===== src/rtl/fetch_unit_pkg.sv =====
// Shared widths, FSM encodings and types for the instruction fetch unit.
// ADDR_SIZE / INSTR_SIZE mirror the project-wide def_params definitions;
// the guards let a real def_params header take precedence when present.
`ifndef ADDR_SIZE
`define ADDR_SIZE 31
`endif
`ifndef INSTR_SIZE
`define INSTR_SIZE 31
`endif
`ifndef FETCH_IDLE
`define FETCH_IDLE 2'd0
`endif
`ifndef FETCH_REQ
`define FETCH_REQ 2'd1
`endif
`ifndef FETCH_DROP
`define FETCH_DROP 2'd2
`endif

package fetch_unit_pkg;
  localparam int ADDR_W  = `ADDR_SIZE + 1;
  localparam int INSTR_W = `INSTR_SIZE + 1;

  typedef logic [ADDR_W-1:0]  addr_t;
  typedef logic [INSTR_W-1:0] instr_t;

  // IDLE: no read; REQ: read at fetch_pc; DROP: finishing an abandoned read
  typedef enum logic [1:0] {
    ST_IDLE = `FETCH_IDLE,
    ST_REQ  = `FETCH_REQ,
    ST_DROP = `FETCH_DROP
  } fetch_state_e;
endpackage


===== src/rtl/fetch_fifo.sv =====
// Instruction queue: DEPTH entries of {pc, instr}, synchronous flush.
// Head outputs show the oldest entry; when empty they hold the last head
// that was presented so the consumer never sees stale slot contents.
module fetch_fifo
  import fetch_unit_pkg::*;
#(
  parameter int DEPTH = 4
) (
  input  logic                      clk,
  input  logic                      reset,
  input  logic                      push,
  input  logic                      pop,
  input  logic                      flush,
  input  addr_t                     push_pc,
  input  instr_t                    push_data,
  output logic [$clog2(DEPTH):0]    count,
  output addr_t                     head_pc,
  output instr_t                    head_data
);
  localparam int PTR_W = $clog2(DEPTH);
  localparam int CNT_W = PTR_W + 1;

  addr_t              mem_pc   [DEPTH];
  instr_t             mem_data [DEPTH];
  logic [PTR_W-1:0]   rd_ptr;
  logic [PTR_W-1:0]   wr_ptr;
  addr_t              last_pc;
  instr_t             last_data;
  logic               pop_ok;
  logic               push_ok;
  logic               not_empty;

  assign not_empty = (count != '0);
  assign pop_ok    = pop && not_empty;
  assign push_ok   = push && ((count != CNT_W'(DEPTH)) || pop_ok);

  // Pointer, count and storage update; flush wins over push and pop
  always_ff @(posedge clk or negedge reset) begin
    if (!reset) begin
      rd_ptr <= '0;
      wr_ptr <= '0;
      count  <= '0;
      for (int i = 0; i < DEPTH; i++) begin
        mem_pc[i]   <= '0;
        mem_data[i] <= '0;
      end
    end else if (flush) begin
      rd_ptr <= '0;
      wr_ptr <= '0;
      count  <= '0;
    end else begin
      if (push_ok) begin
        mem_pc[wr_ptr]   <= push_pc;
        mem_data[wr_ptr] <= push_data;
        wr_ptr           <= wr_ptr + PTR_W'(1);
      end
      if (pop_ok) begin
        rd_ptr <= rd_ptr + PTR_W'(1);
      end
      count <= count + CNT_W'(push_ok) - CNT_W'(pop_ok);
    end
  end

  // Remember the most recently presented head for the empty case
  always_ff @(posedge clk or negedge reset) begin
    if (!reset) begin
      last_pc   <= '0;
      last_data <= '0;
    end else if (not_empty) begin
      last_pc   <= mem_pc[rd_ptr];
      last_data <= mem_data[rd_ptr];
    end
  end

  assign head_pc   = not_empty ? mem_pc[rd_ptr]   : last_pc;
  assign head_data = not_empty ? mem_data[rd_ptr] : last_data;
endmodule


===== src/rtl/fetch_unit.sv =====
// Instruction fetch unit: sequential fetch into a small queue with redirect.
// Handshakes: a memory read completes at a rising edge where
// imem_rd_enable=1 and imem_rd_ready=1 (address held stable until then);
// the consumer pops at a rising edge where instr_valid=1 and instr_accept=1.
module fetch_unit
  import fetch_unit_pkg::*;
#(
  parameter addr_t       RESET_PC = '0,
  parameter int unsigned PC_STEP  = 4,
  parameter int          DEPTH    = 4
) (
  input  logic         clk,
  input  logic         reset,
  input  logic         redirect_valid,
  input  addr_t        redirect_pc,
  output addr_t        imem_rd_addr,
  output logic         imem_rd_enable,
  input  instr_t       imem_rd_data,
  input  logic         imem_rd_ready,
  output logic         instr_valid,
  output instr_t       instr_data,
  output addr_t        instr_pc,
  input  logic         instr_accept,
  output fetch_state_e fsm_state
);
  localparam int CNT_W = $clog2(DEPTH) + 1;

  fetch_state_e     state;
  addr_t            fetch_pc;
  addr_t            next_pc;
  logic [CNT_W-1:0] count;
  logic             push;
  logic             pop;
  logic             full_after;

  assign next_pc     = fetch_pc + ADDR_W'(PC_STEP);
  assign instr_valid = (count != '0);
  // Redirect overrides both the same-edge pop and the push
  assign pop         = instr_accept && instr_valid && !redirect_valid;
  assign push        = (state == ST_REQ) && imem_rd_ready && !redirect_valid;
  assign full_after  = push && !pop && (count == CNT_W'(DEPTH - 1));
  assign fsm_state   = state;

  fetch_fifo #(.DEPTH(DEPTH)) u_fifo (
    .clk       (clk),
    .reset     (reset),
    .push      (push),
    .pop       (pop),
    .flush     (redirect_valid),
    .push_pc   (fetch_pc),
    .push_data (imem_rd_data),
    .count     (count),
    .head_pc   (instr_pc),
    .head_data (instr_data)
  );

  // Fetch FSM with registered memory-request outputs
  always_ff @(posedge clk or negedge reset) begin
    if (!reset) begin
      state          <= ST_IDLE;
      fetch_pc       <= RESET_PC;
      imem_rd_enable <= 1'b0;
      imem_rd_addr   <= RESET_PC;
    end else begin
      case (state)
        ST_IDLE: begin
          if (redirect_valid) begin
            fetch_pc       <= redirect_pc;
            imem_rd_addr   <= redirect_pc;
            imem_rd_enable <= 1'b1;
            state          <= ST_REQ;
          end else if (count < CNT_W'(DEPTH)) begin
            imem_rd_addr   <= fetch_pc;
            imem_rd_enable <= 1'b1;
            state          <= ST_REQ;
          end
        end
        ST_REQ: begin
          if (redirect_valid) begin
            fetch_pc <= redirect_pc;
            if (imem_rd_ready) begin
              // Data of this edge is discarded; start at the new target
              imem_rd_addr <= redirect_pc;
            end else begin
              // Read still in flight: keep its address until it completes
              state <= ST_DROP;
            end
          end else if (imem_rd_ready) begin
            fetch_pc     <= next_pc;
            imem_rd_addr <= next_pc;
            if (full_after) begin
              imem_rd_enable <= 1'b0;
              state          <= ST_IDLE;
            end
          end
        end
        ST_DROP: begin
          if (redirect_valid) begin
            fetch_pc <= redirect_pc;
          end
          if (imem_rd_ready) begin
            imem_rd_addr <= redirect_valid ? redirect_pc : fetch_pc;
            state        <= ST_REQ;
          end
        end
        default: begin
          state          <= ST_IDLE;
          imem_rd_enable <= 1'b0;
        end
      endcase
    end
  end
endmodule

===== config.mk =====
export PLATFORM = asap7
export DESIGN_NAME = fetch_unit
export DESIGN_NICKNAME = d
export VERILOG_FILES = /design/src/rtl/fetch_unit_pkg.sv /design/src/rtl/fetch_fifo.sv /design/src/rtl/fetch_unit.sv
export SDC_FILE = /design/constraint.sdc
export NUM_CORES = 1
export LEC_CHECK = 0
export ABC_AREA = 1
export BUFFER_PORTS_ARGS = -buffer_cell BUFx4_ASAP7_75t_R
export CORE_ASPECT_RATIO = 1.25
export CORE_UTILIZATION = 38
export CORNER = BC
export DETAILED_ROUTE_END_ITERATION = 16
export MAX_ROUTING_LAYER = M5
export PLACE_DENSITY = 0.53
export SYNTH_ARGS = -nofsm -noshare
export SYNTH_HDL_FRONTEND = slang
export SYNTH_SLANG_ARGS = --single-unit

===== constraint.sdc =====
# times in ps, capacitances in fF
create_clock -name clk -period 300 [get_ports clk]
set_input_delay 30 -clock clk [delete_from_list [all_inputs] [get_ports clk]]
set_output_delay 30 -clock clk [all_outputs]
set_load 1 [all_outputs]

# Yosys cells after proc, flatten, opt, wreduce, memory -nomap -nowiden
# Cells that the tools add are included.
# W data, S select, Z words.
# totals
regBits	394
input_bits	69
out_inout_bits	100
word_cells	107
# classes
addsub	5
magnitude_cmp	4
n_eq_ne	12
mux	41
bitwise	4
reduce_logical	24
# op_table
cell	count
$mux W32	15
$bwmux W128	2
$bmux W32 S2	2
$pmux W32 S3	1
$demux W32 S2	1
$pmux W32 S2	1
$add A32 B3 Y32 const B	1
$mux W2	11
$ne A3 B3 Y1 const B	5
$reduce_and A5 Y1	2
$logic_and A1 B1 Y1	9
$ne A2 B2 Y1 const B	4
$ge A3 B3 Y1 const B	2
$not A2 Y3	2
$pmux W2 S3	1
$reduce_bool A2 Y1	3
$reduce_bool A3 Y1	2
$mux W1	5
$add A2 B1 Y2 const B	2
$reduce_and A2 Y1	2
$reduce_and A4 Y1	1
$add A3 B1 Y3	1
$eq A3 B2 Y1 const B	1
$lt A3 B1 Y1 const B	1
11 further kinds	13

# Longest topological paths before layout
# Gate-level depths: netlist of the first run.
# logic_depth
depth_word	10
depth_mapped	11
ltp_nobuf	10

# By module
# A second synthesis of the first run with hierarchy kept.
# hier_totals
hier_cells	1963
area_unflattened_um2	295.435
# modules_own_cells
mod	n_inst	cells_per_inst	area_per_inst_um2	seq_area_each_um2
fetch_fifo	1	1446	228.148	123.959
fetch_unit	1	517	67.287	25.398

# Least setup slack after synthesis of the first run
# OpenSTA, ideal clock, no wires.
# synth_timing
path_kind	register to register
start	register state[1], in the netlist fsm_state[1]
end	register u_fifo.mem_pc[15] (netlist bit)
setup_time_ps	15.3
t_arrival_ps	218.6
required_time_ps	284.7
setup_slack_ps	66.0
path_stages_with_launch	12
path_buffers	2
synth_period_minus_slack_ps	234.0
path_cell_list	DFFASRHQNx1 INVx4 NOR2x2 NAND2x2 INVx5 NAND3x2 NOR2x2 NAND2x2 BUFx6f BUFx3 NAND2x1 OAI21x1
# synth_between
elab_chain_cells	5
# synth_rtl
item	line	source
from (decl)	fetch_unit.sv:28	fetch_state_e state;
from (signal assigned)	fetch_unit.sv:60	state <= ST_IDLE;
from (signal assigned)	fetch_unit.sv:71	state <= ST_REQ;
from (signal assigned)	fetch_unit.sv:75	state <= ST_REQ;
$eq A2 B1 Y1	fetch_unit.sv:40	assign push = (state == ST_REQ) && imem_rd_ready && !redirect_valid;
$logic_and A1 B1 Y1 (2 in series)	fetch_unit.sv:40	
$logic_and A1 B1 Y1	fetch_fifo.sv:35	assign push_ok = push && ((count != CNT_W'(DEPTH)) || pop_ok);
$reduce_and A2 Y1 (no source line)	--	
to (signal, indexed assignment)	fetch_fifo.sv:53	mem_pc[wr_ptr] <= push_pc;
to (decl)	fetch_fifo.sv:23	addr_t mem_pc [DEPTH];
# Every way passes these cells.
# A chain may end at the register's enable or synchronous reset.

# Worst setup path after layout of the first run
# layout_timing
start	register u_fifo.count[1]
end	output instr_data[14]
# layout_between
elab_chain_cells	2
# layout_rtl
item	line	source
from (decl)	fetch_fifo.sv:16	output logic [$clog2(DEPTH):0] count,
from (signal assigned)	fetch_fifo.sv:60	count <= count + CNT_W'(push_ok) - CNT_W'(pop_ok);
$reduce_bool A3 Y1	fetch_fifo.sv:33	assign not_empty = (count != '0);
$mux W32	fetch_fifo.sv:76	assign head_data = not_empty ? mem_data[rd_ptr] : last_data;
to (decl)	fetch_unit.sv:21	output instr_t instr_data,
# Every way passes these cells.

==> results of run 1 <==
routing by layer:
metal	track usage (%)	wire length, um	vias to the layer above	part of all wire [%]
M1	-	-	7777	-
M2	21.2	2800	11900	41
M7	-	0	-	0
M5	1.20	120	0	1.8
M6	-	0	0	0
M3	18.9	3500	768	51
M4	1.37	401	102	5.9
layout by cell type (no fill, tap or decap), types with 17 or more instances in the layout:
| cell type | count |
|---|---|
| DFFASRHQNx1 | 394 |
| AOI21x1 | 44 |
| AND3x1 | 23 |
| BUFx3 | 40 |
| NAND2x1 | 181 |
| OA21x2 | 266 |
| NOR2x1 | 215 |
| AND2x2 | 39 |
| BUFx16f | 21 |
| OAI21x1 | 277 |
| BUFx4 | 167 |
| BUFx2 | 107 |
| BUFx6f | 17 |
| INVx1 | 369 |
| TIEHIx1 | 394 |
| AO21x1 | 190 |
worst max-delay path, stage by stage (launching register included):
cell and delay (ps):
DFFASRHQNx1 43, AND3x1 26, INVx4 14, BUFx10 24
OAI21x1 19, OAI21x1 13, BUFx4 23
sequential cells by signal, summed over array words and instances, names as in the netlist:
signal            cells
u_fifo.count          3
u_fifo.mem_pc       128
fsm_state             2
fetch_pc             32
u_fifo.last_pc       32
u_fifo.rd_ptr         2
imem_rd_addr         32
u_fifo.last_data     32
imem_rd_enable        1
u_fifo.wr_ptr         2
u_fifo.mem_data     128
path summary, 6_finish.rpt:
kind | to | slack (ps) | cells after the start
worst max-delay path | instr_data[14] | 3 | 6
worst min-delay path | u_fifo.mem_data[28]$_DFFE_PN0P_ | 4 | 4
worst max register to register | u_fifo.mem_data[123]$_DFFE_PN0P_ | 18 | 10
worst min register to register | u_fifo.last_data[30]$_DFF_PN0_ | 36 | 1
max in group asynchronous | u_fifo.last_pc[8]$_DFF_PN0_ | 227 | 4
min in group clk | u_fifo.mem_data[65]$_DFFE_PN0P_ | 5 | 5
stage by stage:
step	std cells	total power, uW
3_5_place_dp	2961	7810
2_1_floorplan	2615	6670
4_1_cts	3112	9480
5_1_grt	3125	9840
3_3_place_gp	2961	7780
6_report	3125	9470
what timing repair did:
| action | 4_1_cts | 5_1_grt |
|---|---|---|
| setup buffers | 5 | 12 |
| hold buffers | 106 | 0 |
| resized for setup | 6 | 5 |
| gates cloned | 1 | 1 |
| endpoints found under the hold margin | 230 | 0 |
| setup endpoints to repair | 64 | 80 |
| pin swaps | 0 | 4 |
cell type report:
cell class / instances / share of cell area (%)
clock buffer: 35 / 2.52
multi-input combinational: 1282 / 35.1
timing repair buffer: 344 / 9.61
clock inverter: 5 / 0.116
sequential: 394 / 41.0
inverter: 378 / 4.62
tap: 293 / 2.34
tie: 394 / 4.73
kinds of logic (layout without fill, tap and decap cells):
| kind of cell | after synthesis | after routing |
|---|---|---|
| xor+xnor | 5 | 5 |
| fa+ha+maj | 1 | 1 |
| buf+inv | 545 | 762 |
| other cells | 1 | 394 |
| flops | 394 | 394 |
| compound gates | 783 | 783 |
| simple gates | 493 | 493 |
Yosys cell counts (all sizes together) (12+ instances only):
master / number / share of area, %
DFFASRHQN: 394 / 48
INV: 378 / 5.4
OAI21: 277 / 10
OA21: 266 / 8.8
NOR2: 217 / 6.2
AO21: 190 / 5.4
NAND2: 186 / 5.3
BUF: 167 / 4.8
AOI21: 44 / 1.7
AND2: 39 / 1.1
AND3: 23 / 0.65
NAND3: 12 / 0.67
power by group through the flow:
stage	sequential [uW]	clock [uW]	combinational, uW
after floorplan	2840	0	3830
final	3040	1580	4850
after detailed placement	3100	0	4710
after global routing	3080	1660	5100
after global placement	3090	0	4680
after CTS	3050	1610	4820
==> results_dict.tcl, run 1 <==
set metrics [dict create \
    port_buffers 168 \
    cts_tree "done" \
    finish.utilization_pct 45.4 \
    die-area_sq_um 932 \
    final_layout_size_suffix_gt1_share_pct 25.1 \
    cts-root-buf "BUFx8" \
    clkPwrFrac_pct 16.7 \
    syn-instance-count 2222 \
    clk_path_buf_depth 3 \
    synth_fa_ha_area_share_pct 0.0661 \
    setup_violations 0 \
    critPathCaptureType "primary output" \
    crit_path_start_kind "register" \
    gp_congestion 0.574 \
    nFillCells 4206 \
    start_util_pct 38.4 \
    clock_latency_ps 74 \
    r2r-start "fsm_state[1]$_DFFE_PN0P_" \
    rsz0062_at_grt "yes" \
    hold_path.class "input pin to async pin" \
    row_count 117 \
    synthFlopType "DFFASRHQNx1" \
    finClkSkew_ps 8.19 \
    finalCriticalPeriod_ps 297 \
    cts.clk_slew.worst_paths_ps 14 \
    critPathKind "register to primary output" \
    seq_area_frac_synth_pct 48.4 \
    switchingPower_uw 3710 \
    fin_crit_sh_pct 99.1 \
    diodes 0 \
    post_dp_cell_area_sq_um 345 \
    max-cap-violations 0 \
    tns_ps 0 \
    register_area_sq_um 149 \
    synth_xor_area_share_pct 0.260 \
    synth_compound_area_share_pct 26.5 \
    die_y_um 33.9 \
    area_growth_pct 18.0 \
    synth_warnings 1 \
    peakVddDrop_mv 7.07 \
    cp_max_fo 31 \
    grt_max_degree 83 \
    cts_max_level 1 \
    wire_per_inst_um 2.19 \
    max_slew_margin_pct 47.8 \
    multi_input_area_sq_um 128 \
    swShare_pct 39.2 \
    startpoint "u_fifo.count[1]$_DFF_PN0_" \
    grt_pass1_wl_um 10700 \
    tightest_slew_ps 167 \
    ios 169 \
    fin_hold_ws_ps 3.85 \
    final_nets 2886 \
    p_leak_uw 0.178 \
    pwr-share-seq_pct 32.1 \
    vias 20500 \
    drt-pass1-iter-count 4 \
    fin_area_sq_um 365 \
    power.internal_uw 5760 \
    ant_nets 0 \
    synth_simple_gate_area_share_pct 14.6 \
    dp_hpwl_um 4330 \
    via_per_inst 6.56 \
    drt-total-wl_um 6830 \
    pre_cts_ws_ps 24.9 \
    core_area_sq_um 803 \
    maxSlewViolCount 0 \
    grt_use_total_pct 11.4 \
    grt_pass1_vias 19600 \
    syn_area_per_cell_sq_um 0.139 \
    drc 0 \
    numClockSinks 394 \
    cp.required_ps 270 \
    tritoncts.num_buffers 22 \
    synth_cell_types 34 \
    synth_seq_cells 394 \
    fmax_mhz 3360 \
    dr.first_iter.drc_count 441 \
    power_frac_comb_pct 51.2 \
    syn_area_sq_um 309 \
    synthArstFlopShare_pct 100 \
    arrival_ps 267 \
    p_per_area_nw_per_um2 26000 \
    overflow 0 \
    synth_comb_area_leader "compound AO/OA/AOI/OAI gates" \
    die_w_um 27.5 \
    fin_ws_ps 2.56 \
    outcome "finished clean" \
    hold_viol 0 \
]
(Power assumes the default switching activity.)
==> run 2, diff against run 1 <==
--- a/config.mk
+++ b/config.mk
@@ -8,5 +8,5 @@
 export ABC_AREA = 1
 export BUFFER_PORTS_ARGS = -buffer_cell BUFx4_ASAP7_75t_R
-export CORE_ASPECT_RATIO = 1.25
+export CORE_ASPECT_RATIO = 0.75
 export CORE_UTILIZATION = 38
 export CORNER = BC
==> constraint.sdc (replaced) <==
# times in ps, capacitances in fF
create_clock -name clk -period 300 [get_ports clk]
set_input_delay 30 -clock clk [delete_from_list [all_inputs] [get_ports clk]]
set_output_delay 30 -clock clk [all_outputs]
set_load 10 [all_outputs]
==> run 2 against run 1 <==
- die area barely moved
- first-iteration DRC count rose by 20%
- wire length rose by 3.3%
- critical path type unchanged
- non-clock buffer count rose by 13
- total power rose by 15%
- cell area rose by 0.23%
- clock skew fell by 0.47 ps
- core utilization fell by 0.15 points
==> results_dict.tcl, run 2 (synthesis gave the netlist of run 1 again) <==
set metrics [dict create \
    dp_hpwl_um 4390 \
    final_nets 2900 \
    drt-pass1-iter-count 4 \
    grt_pass1_vias 19600 \
    ios 169 \
    finClkSkew_ps 7.72 \
    outcome "finished clean" \
    die_w_um 34.9 \
    fin_hold_ws_ps 2.88 \
    p_leak_uw 0.181 \
    ant_nets 0 \
    via_per_inst 6.86 \
    max_slew_margin_pct 20.8 \
    clock_latency_ps 73 \
    die_y_um 26.7 \
    rr_worst_depth 10 \
    dr.first_iter.drc_count 529 \
    grt_use_total_pct 11.6 \
    worst-r2r-setup-slack_ps 24 \
    peakVddDrop_mv 15.4 \
    final_layout_size_suffix_gt1_share_pct 25.5 \
    clk_path_buf_depth 3 \
    row_count 91 \
    power_frac_comb_pct 58.3 \
    setup_violations 0 \
    cp_max_fo 29 \
    regToRegEndpoint "u_fifo.mem_data[23]$_DFFE_PN0P_" \
    crit_buf_inv 3 \
    cts-root-buf "BUFx8" \
    fmax_mhz 3430 \
    fin_cells 3074 \
    fin_crit_sh_pct 97.1 \
    core_area_sq_um 808 \
    cp.required_ps 270 \
    hold_viol 0 \
    grt_pass1_wl_um 10700 \
    drt-total-wl_um 7060 \
    numClockSinks 394 \
    power.internal_uw 5800 \
    top_regs "u_fifo.mem_data: 128 flops, u_fifo.mem_pc: 128 flops" \
    pwr-share-seq_pct 28.0 \
    arrival_ps 261 \
    cts_tree "done" \
    p_per_area_nw_per_um2 29900 \
    nFillCells 4125 \
    drc 0 \
    tightest_slew_ps 253 \
    critPathCaptureType "primary output" \
    hold_path.class "input pin to async pin" \
    die-area_sq_um 932 \
    r2r-start "fsm_state[1]$_DFFE_PN0P_" \
    crit_path_start_kind "register" \
    cts.clk_slew.worst_paths_ps 14 \
    cts_max_level 1 \
    clkPwrFrac_pct 13.8 \
    cp_common_cell "OAI21x1" \
    worstPathCellList "AND3x4 -> INVx5 -> BUFx12f -> OAI21x1 -> OAI21x1 -> BUFx6f" \
    diodes 0 \
    vias 21100 \
    area_growth_pct 18.3 \
    max-cap-violations 0 \
    place_inst 2905 \
    port_buffers 168 \
    maxSlewViolCount 0 \
    wire_per_inst_um 2.30 \
    rsz0062_at_grt "yes" \
    gp_congestion 0.606 \
    swShare_pct 46.9 \
    crit_family "buffers and inverters" \
    slowest_stage "DFFASRHQNx1" \
    start_util_pct 38.2 \
    grt_max_degree 81 \
    tritoncts.num_buffers 22 \
    final_cell_mix "394 x DFFASRHQNx1, 394 x TIEHIx1, 369 x INVx1, 277 x OAI21x1, 266 x OA21x2" \
    switchingPower_uw 5120 \
    overflow 0 \
    critPathKind "register to primary output" \
    slowest_delay_ps 50 \
    finalCriticalPeriod_ps 291 \
]
==> run 2: cell count changes in the layout (fill, tap and decap cells not counted), moves of 3 or more <==
cell     previous run  this run
BUFx6f             17        56
BUFx24              6         2
BUFx8              11         5
INVx5               2         9
BUFx4f              2        39
BUFx2             107       113
BUFx3              40        31
BUFx12f             2         7
INVx3               4         7
BUFx4             167       105
==> run 2: what timing repair did <==
action                     CTS  global route
hold endpoints to repair   250             0
gates cloned                 3             5
setup buffers                4             4
pin swaps                    0            57
resized for setup           52            75
hold buffers               113             0
setup endpoints to repair   65            64
==> run 2: worst min-delay path, cell delays in order <==
cell    delay, ps
BUFx2          10
BUFx2          12
BUFx8          20
BUFx6f         21
==> run 2: metal layers <==
metal  share of wire [%]  routed length [um]  vias to the layer above  track usage (%)
M2                    43                3050                    12200             22.6
M7                     0                   0                        -                -
M4                   6.2                 438                      161             1.45
M3                    48                3410                      953             18.2
M6                     0                   0                        0                -
M5                   2.3                 164                        0             1.24
M1                     -                   -                     7805                -
==> run 2: how the worst max path moves through the flow <==
stage | cells past startpoint | slack, ps | to | start
2_1_floorplan | 11 | 55 | u_fifo.mem_pc[15]$_DFFE_PN0P_ | fsm_state[1]$_DFFE_PN0P_
6_report | 6 | 9 | instr_data[4] | u_fifo.count[1]$_DFF_PN0_
3_3_place_gp | 8 | 36 | imem_rd_addr[27]$_DFFE_PN0P_ | fetch_pc[2]$_DFFE_PN0P_
5_1_grt | 8 | -2 | instr_pc[1] | u_fifo.rd_ptr[0]$_DFFE_PN0P_
4_1_cts | 8 | -2 | instr_pc[14] | u_fifo.rd_ptr[0]$_DFFE_PN0P_
3_5_place_dp | 8 | 35 | imem_rd_addr[27]$_DFFE_PN0P_ | fetch_pc[2]$_DFFE_PN0P_
==> run 2: area by class of cell <==
type	instances	area, sq um	area share [%]
clock buffer	26	7.58	2.07
clock inverter	14	1.25	0.343
inverter	378	17.0	4.65
multi-input combinational	1282	128	35.1
sequential	394	149	40.9
tap	228	6.65	1.82
tie	394	17.2	4.72
timing repair buffer	357	38.1	10.4
timing repair inverter	1	0.117	0.0319
==> run 2: through the flow <==
step	total power [uW]	cell area, sq um	setup WS [ps]	utilization (%)	TNS (ps)
after floorplan	7940	326	54.9	-	0
after global placement	9100	343	35.7	42.5	0
after detailed placement	9120	343	35.0	42.5	0
after CTS	10800	362	-1.78	44.9	-2.39
after global routing	11300	365	-2.06	45.2	-9.87
final	10900	365	8.76	45.2	0
==> run 2: power by group through the flow <==
| stage | clock, uW | sequential [uW] | combinational (uW) |
|---|---|---|---|
| floorplan | 0 | 2840 | 5100 |
| global placement | 0 | 3110 | 5990 |
| detailed placement | 0 | 3110 | 6010 |
| CTS | 1530 | 3070 | 6200 |
| global route | 1590 | 3090 | 6610 |
| finish | 1500 | 3050 | 6360 |
==> run 3, diff against run 2 <==
Settings changed: SYNTH_HIERARCHICAL set to 1, SYNTH_MINIMUM_KEEP_SIZE set to 0.
==> run 3 against run 2 <==
- the run now ends with setup timing unresolved
- critical endpoint is now u_fifo/mem_data[40]$_DFFE_PN0P_
- die area fell by 4.1%
- cell area shrank 2.0%
- sequential power is 7.5% higher
- worst setup slack worse by 30 ps
- cell count decreased by 6.6%
- clock-buffer cell count rose by 8
- core utilization grew 1.2 points
- critical path type is now register to register
- non-clock buffer count up 30
- largest cell class unchanged
- clock skew grew 2.8 ps
- hold slack improved by 0.48 ps
- highest routed layer unchanged
==> results_dict.tcl, run 3 <==
set metrics [dict create \
    outcome "finished, violations left" \
    violations "setup timing" \
    dr.first_iter.drc_count 327 \
    pre_cts_ws_ps 27.6 \
    final_cell_mix "394 x DFFASRHQNx1, 394 x TIEHIx1, 267 x OA21x2, 228 x NAND2x1, 228 x AO21x1" \
    synth_seq_cells 394 \
    peakVddDrop_mv 9.86 \
    power_frac_comb_pct 48.0 \
    syn_area_per_cell_sq_um 0.151 \
    switchingPower_uw 3870 \
    area_growth_pct 21.2 \
    cp.required_ps 354 \
    fin_hold_ws_ps 3.37 \
    tightest_slew_ps 256 \
    grt_max_degree 81 \
    swShare_pct 41.5 \
    synth_warnings 33 \
    synth_area_leaders "DFFASRHQNx1 51%, OA21x2 9.2%, NAND2x1 6.9%" \
    grt_use_total_pct 12.0 \
    top_regs "u_fifo/mem_data: 128 flops, u_fifo/mem_pc: 128 flops" \
    dp_hpwl_um 4530 \
    fmax_mhz 3110 \
    synth_compound_area_share_pct 25.3 \
    synth_top_area_share_pct 50.6 \
    tritoncts.num_buffers 22 \
    drt-total-wl_um 7030 \
    die_w_um 34.2 \
    synthFlopType "DFFASRHQNx1" \
    cts.clk_slew.worst_paths_ps 15 \
    start_util_pct 38.3 \
    fin_crit_sh_pct 107 \
    p_leak_uw 0.205 \
    synth_comb_area_leader "compound AO/OA/AOI/OAI gates" \
    critPathCaptureType "register" \
    rsz0062_at_grt "yes" \
    cts_max_level 1 \
    final_layout_size_suffix_gt1_share_pct 29.3 \
    finalCriticalPeriod_ps 321 \
    clock_latency_ps 76 \
    drt-pass1-iter-count 3 \
    fin_ws_ps -21.2 \
    numClockSinks 394 \
    hold_viol 0 \
    clkPwrFrac_pct 16.8 \
    synth_top_area_cell "DFFASRHQNx1" \
    yosysMostFrequentCell "DFFASRHQNx1" \
    max-cap-violations 0 \
    finClkSkew_ps 10.6 \
    cts_tree "done" \
    arrival_ps 375 \
    seq_area_frac_synth_pct 50.6 \
    row_count 89 \
    ios 169 \
    grt_pass1_wl_um 10600 \
    slowest_delay_ps 44 \
    synthArstFlopShare_pct 100 \
    max_slew_margin_pct 20.1 \
    die-area_sq_um 894 \
    core_area_sq_um 772 \
    gp_congestion 0.615 \
    diodes 0 \
    syn-instance-count 1963 \
    synth_commonest_cells "394 x DFFASRHQNx1, 267 x OA21x2, 234 x NAND2x1" \
    cp_common_cell "BUFx3" \
    p_per_area_nw_per_um2 26000 \
    synth_simple_gate_area_share_pct 16.6 \
    overflow 0 \
    vias 20300 \
    synth_fa_ha_area_share_pct 0.0691 \
    wire_per_inst_um 2.45 \
    clk_path_buf_depth 3 \
    slowest_stage "DFFASRHQNx1" \
    ant_nets 0 \
    die_y_um 26.1 \
    setup_violations 16 \
    crit_path_start_kind "register" \
    worstPathCellList "INVx1 -> BUFx3 -> OR3x1 -> AND3x2 -> NOR2x1 -> AOI21x1 -> BUFx3 -> BUFx3 -> NAND2x2 -> BUFx6f -> NAND2x1 -> OA21x2" \
    cp_max_fo 40 \
    syn_area_sq_um 295 \
    critPathKind "register to register" \
    finish.utilization_pct 46.4 \
    power.internal_uw 5450 \
    pwr-share-seq_pct 35.2 \
    hold_path.class "input pin to register" \
    port_buffers 168 \
    maxSlewViolCount 0 \
    final_nets 2703 \
    synth_cell_types 32 \
    via_per_inst 7.05 \
    grt_pass1_vias 18500 \
    drc 0 \
    cts-root-buf "BUFx8" \
    synth_xor_area_share_pct 1.04 \
]
[run 3: cell count changes after synthesis, sizes merged, moves of 38 or more]
cell   previous run  this run
AO21            190       228
AOI21            44       131
AOI22             1        69
INV             378       158
NAND2           186       238
OAI21           277         9
[run 3: power by group through the flow]
stage	combinational [uW]	sequential, uW	clock, uW
2_1_floorplan	3300	3270	0
3_3_place_gp	4150	3320	0
3_5_place_dp	4160	3330	0
4_1_cts	4260	3280	1590
5_1_grt	4650	3310	1640
6_report	4470	3280	1570
[run 3: layer usage]
metal	vias up	GRT usage [%]	wire [um]
M1	7389	-	-
M2	11800	24.6	3200
M3	886	17.6	3230
M4	128	1.82	452
M5	0	1.30	156
M6	0	-	0
M7	-	-	0
[run 3: worst max-delay path: cells and delay by family (launching register included)]
kind,cells,cell delay (ps)
buf+inv,5,81
simple gates,5,83
compound gates,2,44
flops,1,44
[run 3: cell type report]
| type | count | area, sq um |
|---|---|---|
| clock buffer | 34 | 8.79 |
| clock inverter | 6 | 0.816 |
| fill | 3970 | 414 |
| inverter | 158 | 7.23 |
| multi-input combinational | 1276 | 128 |
| sequential | 394 | 149 |
| tap | 223 | 6.50 |
| tie | 394 | 17.2 |
| timing repair buffer | 387 | 40.6 |
[run 3: final timing paths]
check                      slack (ps)                           start                               end  cells past startpoint
min in group asynchronous           9                           reset     u_fifo/mem_pc[74]$_DFFE_PN0P_                      4
max in group asynchronous         201                           reset  u_fifo/mem_data[117]$_DFFE_PN0P_                      4
max                               -21       u_fifo/count[2]$_DFF_PN0_   u_fifo/mem_data[40]$_DFFE_PN0P_                     12
min                                 3                imem_rd_data[23]   u_fifo/mem_data[87]$_DFFE_PN0P_                      5
min reg2reg                        39  u_fifo/last_data[30]$_DFF_PN0_    u_fifo/last_data[30]$_DFF_PN0_                      1
max reg2reg                       -21       u_fifo/count[2]$_DFF_PN0_   u_fifo/mem_data[40]$_DFFE_PN0P_                     12
[run 3: metrics by stage]
stage          setup TNS [ps]  total power, uW  instance area [sq um]  std cells
3_5_place_dp                0             7490                    332       2669
2_1_floorplan               0             6570                    313       2355
6_report                 -212             9320                    358       2872
5_1_grt                  -493             9600                    358       2872
4_1_cts                     0             9140                    353       2848
3_3_place_gp                0             7480                    332       2669
[run 3: kinds of logic after synthesis]
kind of cell	Yosys count
and+or+nand+nor	543
AOI/OAI and AO/OA	713
xor gates and xnor gates	19
DFF	394
buffers and inverters	291
other	2
adders and majority gates	1
[run 3: timing repair]
| action | in CTS | in global routing |
|---|---|---|
| endpoints found under the setup margin | 64 | 71 |
| resized for setup | 55 | 89 |
| hold endpoints to repair | 250 | 4 |
| cloned | 0 | 5 |
| hold buffers | 136 | 3 |
| pin swaps | 0 | 32 |
| setup buffers | 3 | 16 |
